$ cat src/rtl/dmem_responder.sv
// Single-port data-memory responder: IDLE -> ACCESS -> RESP handshake for LW/SW requests.
// Optional macro DMEM_RESPONDER_ADDR_CHECK_EN flags requests with nonzero upper address bits.
module dmem_responder #(
  parameter int DEPTH_LOG2 = 4
) (
  input  logic        clk,
  input  logic        rst,
  input  logic        req_valid,
  output logic        req_ready,
  input  logic        req_we,
  input  logic [15:0] req_addr,
  input  logic [15:0] req_wdata,
  output logic        rsp_valid,
  input  logic        rsp_ready,
  output logic [15:0] rsp_rdata,
  output logic        rsp_err,
  output logic        busy
);

  localparam int DEPTH = 1 << DEPTH_LOG2;

  typedef enum logic [1:0] {IDLE, ACCESS, RESP} state_t;

  state_t                state, state_nxt;
  logic                  in_reset;
  logic                  accept;
  logic                  cap_we;
  logic [DEPTH_LOG2-1:0] cap_idx;
  logic [15:0]           cap_wdata;
  logic                  access_err;
  logic [15:0]           rdata_q;
  logic [15:0]           mem [DEPTH];
  logic [15:0]           access_cnt;

  // req_ready stays low for the first cycle after reset releases.
  assign req_ready = (state == IDLE) && !in_reset;
  assign accept    = req_valid && req_ready;
  assign busy      = (state != IDLE);
  assign rsp_valid = (state == RESP);
  assign rsp_rdata = rsp_valid ? rdata_q : 16'h0000;

  // NOTE: sequential state uses non-blocking (<=) so every register samples pre-edge values.
  always_ff @(posedge clk) begin
    if (rst) state <= IDLE;
    else     state <= state_nxt;
  end

  // NOTE: next-state defaults to the current state first, so no path leaves it unassigned (no latch).
  always_comb begin
    state_nxt = state;
    case (state)
      IDLE:    if (accept)    state_nxt = ACCESS;
      ACCESS:                 state_nxt = RESP;
      RESP:    if (rsp_ready) state_nxt = IDLE;
      default:                state_nxt = IDLE;
    endcase
  end

  always_ff @(posedge clk) in_reset <= rst;

  always_ff @(posedge clk) begin
    if (rst) begin
      cap_we    <= 1'b0;
      cap_idx   <= '0;
      cap_wdata <= '0;
    end else if (accept) begin
      cap_we    <= req_we;
      cap_idx   <= req_addr[DEPTH_LOG2-1:0];
      cap_wdata <= req_wdata;
    end
  end

`ifdef DMEM_RESPONDER_ADDR_CHECK_EN
  logic cap_bad;
  logic err_q;

  always_ff @(posedge clk) begin
    if (rst)         cap_bad <= 1'b0;
    else if (accept) cap_bad <= (req_addr[15:DEPTH_LOG2] != '0);
  end

  always_ff @(posedge clk) begin
    if (rst)                  err_q <= 1'b0;
    else if (state == ACCESS) err_q <= cap_bad;
  end

  assign access_err = cap_bad;
  assign rsp_err    = rsp_valid && err_q;
`else
  // Upper address bits alias onto the low index when checking is disabled.
  logic unused_addr_hi;
  assign unused_addr_hi = ^req_addr[15:DEPTH_LOG2];
  assign access_err     = 1'b0;
  assign rsp_err        = 1'b0;
`endif

  // NOTE: the storage array is reset word-by-word because reset must clear every word.
  always_ff @(posedge clk) begin
    if (rst) begin
      for (int i = 0; i < DEPTH; i++) mem[i] <= '0;
      rdata_q    <= '0;
      access_cnt <= '0;
    end else if (state == ACCESS) begin
      access_cnt <= access_cnt + 16'd1;
      if (cap_we) begin
        if (!access_err) mem[cap_idx] <= cap_wdata;
        rdata_q <= '0;
      end else begin
        rdata_q <= access_err ? 16'h0000 : mem[cap_idx];
      end
    end
  end

endmodule

$ cat config.mk
export PLATFORM = ihp-sg13g2
export DESIGN_NAME = dmem_responder
export DESIGN_NICKNAME = d
export VERILOG_FILES = /design/src/rtl/dmem_responder.sv
export SDC_FILE = /design/constraint.sdc
export NUM_CORES = 1
export LEC_CHECK = 0
export BUFFER_PORTS_ARGS = -buffer_cell sg13g2_buf_4
export CORE_MARGIN = 20
export CORE_UTILIZATION = 55
export DETAILED_ROUTE_END_ITERATION = 6
export GPL_ROUTABILITY_DRIVEN = 0
export MAX_ROUTING_LAYER = Metal4
export PLACE_DENSITY = 0.75
export SYNTH_ARGS = -nofsm -noshare
export SYNTH_HDL_FRONTEND = slang
export SYNTH_SLANG_ARGS = --single-unit
$ cat constraint.sdc
create_clock -name clk -period 1.6 [get_ports clk]
set_input_delay 0.24 -clock clk [delete_from_list [all_inputs] [get_ports clk]]
set_output_delay 0.24 -clock clk [all_outputs]
set_load 0.005 [all_outputs]
==> results_dict.tcl, run 1 <==
set metrics [dict create \
    die_h_um 264 \
    cp.arrival_ps 1660 \
    dp_hpwl_um 36900 \
    cts_made_buffers 47 \
    drt-initial-drc-count 428 \
    cts_max_level 3 \
    grtUsagemetal2_pct 22.7 \
    wl_per_cell_um 29.6 \
    synth-main-ff-cell "dfrbpq_1" \
    grt_max_degree 9 \
    synthCells 1227 \
    grtUsagemetal4_pct 0 \
    combPwrFrac_pct 3.4 \
    firstDrtPassIters 4 \
    cp-end-kind "flop" \
    drv_slew 0 \
    dieWidth_um 264 \
    pre_cts_slack_ps 155 \
    start_kind "flop" \
    clk_latency_ps 310 \
    row_count 58 \
    synth-warning-count 1 \
    setup_viol 0 \
    rsz0062_at_grt "false" \
    grt_use_metal3_pct 15.7 \
    synth_cell_types 26 \
    p_per_area_nw_per_um2 526 \
    ys_seq_area_share_pct 53.3 \
    fill_cells 2219 \
    rrSetupSlack_ps 130 \
    skew_ps 11.4 \
    clockPowerShare_pct 36.5 \
    ir_drop_mv 10.3 \
    critPathMaxFanout 8 \
    syn_area_sq_um 27600 \
    synth_common_cells "300 x dfrbpq_1, 278 x nor2b_1, 271 x mux2_1" \
    ant_nets 0 \
    overflow 0 \
    setup_ws_ps 125 \
    worstSetupPathType "reg -> reg" \
    taps 0 \
    min_path_cells 3 \
    via_per_inst 5.70 \
    slew_headroom_pct 82.0 \
    drt_wl_total_um 49300 \
    fanout_violations 0 \
    power.total_mw 17.0 \
    drc_errors 0 \
    cts.repair.resized 0 \
    clockRootBuffer "buf_8" \
    netlist.top_cell.by_area "dfrbpq_1" \
    netSwitchingFraction_pct 14.9 \
    p_int_mw 14.5 \
    track_usage_pct 13.0 \
    final_cells 1668 \
    clock_path_buffers 3 \
    finalCritPeriodShare_pct 92.2 \
    gr-max-usage-layer "Metal2" \
    tns_ps 0 \
    cap_violations 0 \
    cts_tree "built" \
    max_slew.worst_pin.slew_ps 453 \
    cts_setup_buffers 0 \
    clock-sinks 300 \
    cts.clk_slew.worst_paths_ps 30 \
    grt_pass1_wl_um 75900 \
    cts_hold_buf 0 \
    dp_cells 1618 \
    antenna_found_initial 0 \
    dpl-instance-area_sq_um 30400 \
    min_to "cap_wdata[9]" \
    fin_nets 1704 \
    io_pins 57 \
    die-area_sq_um 69600 \
    min_from "req_wdata[9]" \
    drive_gt1_share_pct 8.15 \
    n_antenna_cell 0 \
    synth_top_area_share_pct 53.3 \
    max_freq_mhz 678 \
    synth.most_common_cell "dfrbpq_1" \
    core_area_sq_um 49000 \
    grt_pass1_vias 10400 \
    min_period_ps 1470 \
    cp.required_ps 1780 \
    port_buffers 43 \
    r2r_start "state[1]" \
    power.share.sequential_pct 60.1 \
    final_area_sq_um 32400 \
    outcome "finished clean" \
    worstReg2RegEnd "mem[15][13]" \
    avgSynthCellArea_sq_um 22.5 \
    reg2reg_depth 5 \
    power.net_switching_mw 2.55 \
    ys_top_cells_by_area "dfrbpq_1 53%, mux2_1 18%, nor2b_1 9.1%" \
    hp-class "in -> reg" \
    leakage_nw 1250 \
    dr_total_vias 9507 \
    hold_viol_final 0 \
    area_delta_synth_final_pct 17.5 \
    synth-seq-cells 300 \
    initial_core_util_pct 56.2 \
]
sequential cells by signal (all words and copies together), names as in the netlist, named ones only:
register / cells
cap_we: 1
cap_idx: 4
mem: 256
state: 2
cap_wdata: 16
rdata_q: 16
in_reset: 1
logic make-up (layout without fill, tap and decap cells):
logic type / after synthesis / in the layout / share of synthesized area (%)
simple gates: 392 / 392 / 12.8
mux: 333 / 333 / 26.4
buf+inv: 133 / 275 / 5.18
flops: 300 / 300 / 53.3
compound gates: 67 / 67 / 2.30
other cells: 2 / 301 / 0.0526
layer usage:
| metal | share of wire, % | wire (um) |
|---|---|---|
| Metal2 | 52 | 25900 |
| Metal3 | 46 | 22700 |
| Metal4 | 1.5 | 762 |
| Metal5 | 0 | 0 |
metrics by stage:
step	util [%]	hold slack, ps
after floorplan	-	272
after global placement	61.9	300
after detailed placement	61.9	316
after CTS	66.1	73.1
after global routing	66.1	63.3
final	66.1	95.3
final cells by class:
class / instances / area [sq um] / share of cell area [%]
Sequential cell: 300 / 14700 / 45.4
Inverter: 3 / 16.3 / 0.0504
Clock inverter: 1 / 10.9 / 0.0336
Tie cell: 301 / 2180 / 6.74
Multi-Input combinational cell: 792 / 11400 / 35.3
Clock buffer: 49 / 2030 / 6.26
Timing Repair Buffer: 222 / 2020 / 6.25
power by group through the flow:
stage,logic (mW),registers [mW],clock network (mW)
floorplan,0.433,10.3,0
global placement,0.556,10.3,0
detailed placement,0.561,10.3,0
CTS,0.563,10.2,6.25
global route,0.627,10.2,6.52
finish,0.577,10.2,6.23
worst max path at each step:
stage | slack [ps] | startpoint | depth (start not counted) | end
after floorplan | 430 | state[1] | 7 | mem[7][10]
after global placement | 180 | state[1] | 5 | mem[15][8]
after detailed placement | 150 | state[1] | 5 | mem[15][12]
after CTS | 140 | state[1] | 5 | mem[15][13]
after global routing | 70 | state[1] | 5 | mem[15][5]
final | 130 | state[1] | 5 | mem[15][13]
critical path, stage by stage (launching register included):
cell and delay (ps):
dfrbpq_1 190, nand2b_2 180, nor4_2 230, nor2b_1 270
buf_2 260, mux2_1 200
cell usage in the layout (no fill, tap or decap):
cell type    n
a22oi_1     15
nand4_1      2
nand2_1     65
nand2b_1     9
nor2b_1    278
inv_1        3
nor2_1       3
nand3_1      6
buf_16      40
and2_1      17
buf_2       33
a21oi_1     37
buf_4       44
buf_1      143
nand2b_2     1
tiehi      300
or2_1        1
mux2_1     271
buf_8       11
tielo        1
inv_4        1
nor3_1       2
mux4_1      62
nor4_2       6
nor4_1       2
dfrbpq_1   300
o21ai_1     15
(Power assumes the default switching activity.)
==> inputs of run 2 (changes only) <==
--- a/config.mk
+++ b/config.mk
@@ -11,7 +11,7 @@
 export DETAILED_ROUTE_END_ITERATION = 6
 export GPL_ROUTABILITY_DRIVEN = 0
 export MAX_ROUTING_LAYER = Metal4
-export PLACE_DENSITY = 0.75
+export PLACE_DENSITY = 0.78
 export SYNTH_ARGS = -nofsm -noshare
 export SYNTH_HDL_FRONTEND = slang
 export SYNTH_SLANG_ARGS = --single-unit
==> constraint.sdc (replaced) <==
create_clock -name clk -period 1.35 [get_ports clk]
set_input_delay 0.2025 -clock clk [delete_from_list [all_inputs] [get_ports clk]]
set_output_delay 0.2025 -clock clk [all_outputs]
set_load 0.005 [all_outputs]
==> results_dict.tcl, run 2 (synthesis results as in run 1) <==
set metrics [dict create \
    outcome "finished clean" \
    track_usage_pct 13.3 \
    core_area_sq_um 49000 \
    p_int_mw 17.2 \
    crit_cells 6 \
    io_pins 57 \
    clock-sinks 300 \
    combPwrFrac_pct 3.6 \
    skew_ps 4.59 \
    initial_core_util_pct 56.2 \
    power.net_switching_mw 3.03 \
    dr_total_vias 9498 \
    fill_cells 2192 \
    slowest_delay_ps 200 \
    cts_tree "built" \
    finalCritPeriodShare_pct 97.4 \
    rsz0062_at_grt "true" \
    path_buf_inv 2 \
    wl_metal4_um 521 \
    grt_max_degree 9 \
    via_per_inst 5.62 \
    clockRootBuffer "buf_8" \
    dp_hpwl_um 37100 \
    cap_violations 0 \
    drt-initial-drc-count 460 \
    cp_slowest_cell "buf_2" \
    pre_cts_slack_ps 32.8 \
    firstDrtPassIters 5 \
    start_kind "flop" \
    hold_viol_final 0 \
    clockPowerShare_pct 36.5 \
    crit_chain "nand2b_2 > nor4_2 > buf_1 > nand2_1 > buf_2 > mux2_1" \
    die-area_sq_um 69600 \
    setup_viol 0 \
    drc_errors 0 \
    critPathMaxFanout 7 \
    tns_ps 0 \
    p_per_area_nw_per_um2 614 \
    cts_hold_buf 0 \
    max_slew.worst_pin.slew_ps 303 \
    port_buffers 43 \
    hp-class "in -> reg" \
    row_count 58 \
    dr_wl_metal3_um 23000 \
    max_freq_mhz 760 \
    cp-end-kind "flop" \
    ant_nets 0 \
    n_antenna_cell 0 \
    fin_nets 1726 \
    drive_gt1_share_pct 11.1 \
    cts.clk_slew.worst_paths_ps 20 \
    min_path_cells 3 \
    final_cells 1690 \
    dp_cells 1637 \
    area_delta_synth_final_pct 19.4 \
    layout_common_cells "300 x dfrbpq_1, 300 x tiehi, 276 x nor2b_1" \
    drv_slew 0 \
    power.total_mw 20.2 \
    ir_drop_mv 4.85 \
    cp.required_ps 1530 \
    clock_path_buffers 3 \
    dieWidth_um 264 \
    fanout_violations 0 \
    slew_headroom_pct 87.9 \
    leakage_nw 1230 \
    grt_pass1_wl_um 77000 \
    taps 0 \
    clk_latency_ps 300 \
    post-route-util_pct 67.2 \
    fin_hold_ws_ps 69.3 \
    setup_ws_ps 34.6 \
    reg2reg_depth 6 \
    final_area_sq_um 32900 \
    die_h_um 264 \
    overflow 0 \
    grt_pass1_vias 10600 \
    antenna_found_initial 0 \
    cp_top_family "simple AND/OR/NAND/NOR gates" \
    min_period_ps 1320 \
    dpl-instance-area_sq_um 30800 \
    top_regs "mem x256, cap_wdata x16, rdata_q x16" \
    worstSetupPathType "reg -> reg" \
    wl_metal2_um 26900 \
    drt_wl_total_um 50400 \
    cts_max_level 3 \
    largest_register_ffs 256 \
    top_register "mem" \
    wl_per_cell_um 29.8 \
    cp.arrival_ps 1500 \
    netSwitchingFraction_pct 15.0 \
    power.share.sequential_pct 60.0 \
    cts_made_buffers 47 \
]
-- run 2: metal layers --
layer / global-route usage [%] / vias up / share of wire (%)
Metal2: 22.7 / 4277 / 53
Metal3: 16.1 / 76 / 46
Metal4: 0.156 / 0 / 1.0
Metal5: - / - / 0
Metal1: - / 5145 / -
-- run 2: worst min-delay path: cells and delay by family --
family | cells | cell delay, ps
buffers and inverters | 1 | 60
AO/OA/AOI/OAI | 1 | 50
AND/OR/NAND/NOR | 1 | 30
-- run 2: power groups by stage --
stage	sequential, mW	clock [mW]	combinational (mW)
final	12.1	7.38	0.719
after global routing	12.1	7.73	0.781
after CTS	12.1	7.42	0.698
after detailed placement	12.2	0	0.695
after global placement	12.2	0	0.687
after floorplan	12.2	0	0.514
-- run 2: path summary, 6_finish.rpt --
| kind | endpoint | slack, ps | from |
|---|---|---|---|
| worst max-delay path | mem[0][14] | 30 | state[1] |
| worst min-delay path | cap_wdata[5] | 70 | req_wdata[5] |
| worst max register to register | mem[0][14] | 30 | state[1] |
| worst min register to register | flop | 340 | cap_idx[3] |
-- run 2: area by class of cell --
class	count	area (sq um)	area share, %
repair buffers	244	2560	7.76
flip-flops and latches	300	14700	44.6
tie cells	301	2180	6.63
multi-input cells	792	11400	34.7
clock inverters	1	10.9	0.0331
clock buffers	49	2030	6.15
inverters	3	16.3	0.0496
-- run 2: timing repair --
item                       4_1_cts  5_1_grt
setup endpoints to repair        7      123
gates cloned                     0        0
pin swaps                        0        2
setup buffers                    0        3
resized for setup                1       22
==> inputs of run 3 (changes only) <==
--- a/config.mk
+++ b/config.mk
@@ -5,7 +5,9 @@
 export SDC_FILE = /design/constraint.sdc
 export NUM_CORES = 1
 export LEC_CHECK = 0
-export BUFFER_PORTS_ARGS = -buffer_cell sg13g2_buf_4
+export ABC_AREA = 1
+export BUFFER_PORTS_ARGS = -buffer_cell sg13g2_buf_2
+export CORE_ASPECT_RATIO = 0.8
 export CORE_MARGIN = 20
 export CORE_UTILIZATION = 55
 export DETAILED_ROUTE_END_ITERATION = 6
==> results_dict.tcl, run 3 <==
set metrics [dict create \
    p_per_area_nw_per_um2 617 \
    start_kind "flop" \
    power.share.sequential_pct 58.3 \
    hold_viol_final 0 \
    die-area_sq_um 69600 \
    wl_per_cell_um 25.0 \
    synth_top_area_share_pct 53.5 \
    drt-initial-drc-count 774 \
    power.net_switching_mw 3.54 \
    clockPowerShare_pct 35.3 \
    synth-seq-cells 300 \
    tns_ps -55.8 \
    setup_ws_ps -19.4 \
    clock_path_buffers 3 \
    synth-main-ff-cell "dfrbpq_1" \
    cp-end-kind "flop" \
    slowest_delay_ps 190 \
    cts_hold_buf 0 \
    min_period_ps 1370 \
    layout_common_cells "473 x nand2_1, 300 x tiehi, 297 x dfrbpq_1" \
    p_int_mw 17.4 \
    cts_made_buffers 47 \
    cp_common_cell "nand2_2" \
    netSwitchingFraction_pct 16.9 \
    avgSynthCellArea_sq_um 14.6 \
    ir_drop_mv 21.8 \
    pre_cts_slack_ps -69.5 \
    final_common_cell "nand2_1" \
    ant_nets 0 \
    synth.most_common_cell "nand2_1" \
    synthCells 1878 \
    violations "setup timing" \
    ys_seq_area_share_pct 53.5 \
    max_freq_mhz 730 \
    grt_max_degree 9 \
    finalCritPeriodShare_pct 101 \
    hp-class "in -> reg" \
    dr_total_vias 13500 \
    synth_common_cells "495 x nand2_1, 300 x dfrbpq_1, 283 x o21ai_1" \
    ys_top_cells_by_area "dfrbpq_1 53%, nand2_1 13%, o21ai_1 9.3%" \
    fin_hold_ws_ps 99.1 \
    syn_area_sq_um 27500 \
    antenna_found_initial 0 \
    clockRootBuffer "buf_8" \
    cts.clk_slew.worst_paths_ps 30 \
    track_usage_pct 15.1 \
    crit_start "state[1]" \
    dp_hpwl_um 45300 \
    leakage_nw 1170 \
    critPathMaxFanout 8 \
    max_slew.worst_pin.slew_ps 303 \
    top_register "mem" \
    fanout_violations 0 \
    slew_headroom_pct 87.9 \
    cp.required_ps 1530 \
    drv_slew 0 \
    drt_wl_total_um 60000 \
    initial_core_util_pct 56.0 \
    setup_viol 5 \
    overflow 0 \
    grt_pass1_vias 13300 \
    synth_cell_types 22 \
    crit_chain "inv_4 > nand2_2 > nor3_2 > and2_2 > buf_1 > nand3_1 > buf_2 > nand2_2 > buf_8 > o21ai_1" \
    port_buffers 43 \
    outcome "finished, violations left" \
    largest_register_ffs 256 \
    core_area_sq_um 49100 \
    area_delta_synth_final_pct 23.3 \
    cp_slowest_cell "dfrbpq_2" \
    path_buf_inv 4 \
    top_regs "mem x256, cap_wdata x16, rdata_q x16" \
    cap_violations 0 \
    grt_pass1_wl_um 90300 \
    fin_nets 2440 \
    firstDrtPassIters 5 \
    cts_max_level 3 \
    io_pins 57 \
    cts_tree "built" \
    row_count 52 \
    drive_gt1_share_pct 13.4 \
    combPwrFrac_pct 6.4 \
    clk_latency_ps 310 \
    taps 0 \
    drc_errors 0 \
    die_h_um 240 \
    netlist.top_cell.by_area "dfrbpq_1" \
    clock-sinks 300 \
    n_antenna_cell 0 \
    cp_top_family "simple AND/OR/NAND/NOR gates" \
    cp.arrival_ps 1550 \
    skew_ps 6.11 \
    synth-warning-count 1 \
    r2r_start "state[1]" \
    worstSetupPathType "reg -> reg" \
    via_per_inst 5.60 \
    rsz0062_at_grt "true" \
    dieWidth_um 290 \
    min_from "req_wdata[12]" \
]
## run 3: path summary, 6_finish.rpt
kind / end / slack (ps) / cells past startpoint
max: mem[1][4] / -20 / 10
max reg2reg: mem[1][4] / -20 / 10
min: cap_wdata[12] / 100 / 3
min reg2reg: mem[3][14] / 280 / 2
## run 3: worst reg2reg max path, stage delays in order (launching register included)
cell	delay [ps]
dfrbpq_2	190
inv_4	30
nand2_2	60
nor3_2	140
and2_2	190
buf_1	100
nand3_1	90
buf_2	150
nand2_2	100
buf_8	110
o21ai_1	70
## run 3: layout make-up
cell class                 count  area [sq um]
clock buffer                  49          2030
timing repair buffer         314          3520
multi-input combinational   1188         10000
clock inverter                 1          10.9
inverter                     251          1440
sequential                   300         14700
tie                          301          2180
fill                        2274         15200
## run 3: kinds of logic after synthesis
| family | Yosys count | share of synthesized area [%] |
|---|---|---|
| AND/OR/NAND/NOR | 862 | 25.2 |
| buffers and inverters | 388 | 10.5 |
| AO/OA/AOI/OAI | 326 | 10.8 |
| flip-flops | 300 | 53.5 |
| other | 2 | 0.0528 |
## run 3: timing repair
action                     4_1_cts  5_1_grt
setup buffers                    7       40
pin swaps                        0       38
setup endpoints to repair       50      151
resized for setup                4      103
gates cloned                     0        0
## run 3: per-layer routing
| layer | up-vias | wire, um | GRT usage [%] |
|---|---|---|---|
| Metal5 | - | 0 | - |
| Metal4 | 0 | 3030 | 0.303 |
| Metal3 | 463 | 27000 | 18.0 |
| Metal2 | 6094 | 30000 | 26.2 |
| Metal1 | 6912 | - | - |
## run 3: power groups by stage
stage / clock [mW] / sequential (mW) / combinational, mW
2_1_floorplan: 0 / 12.2 / 0.769
3_3_place_gp: 0 / 12.3 / 1.21
3_5_place_dp: 0 / 12.3 / 1.22
4_1_cts: 7.39 / 12.2 / 1.23
5_1_grt: 7.69 / 12.2 / 1.46
6_report: 7.38 / 12.2 / 1.33
## run 3: metrics by stage
stage,cells,util (%),total power [mW],cell area [sq um]
floorplan,2177,-,13.0,29700
global placement,2309,63.1,13.5,31000
global route,2404,69.1,21.3,33900
detailed placement,2309,63.1,13.5,31000
finish,2404,69.1,20.9,33900
CTS,2366,67.4,20.8,33100
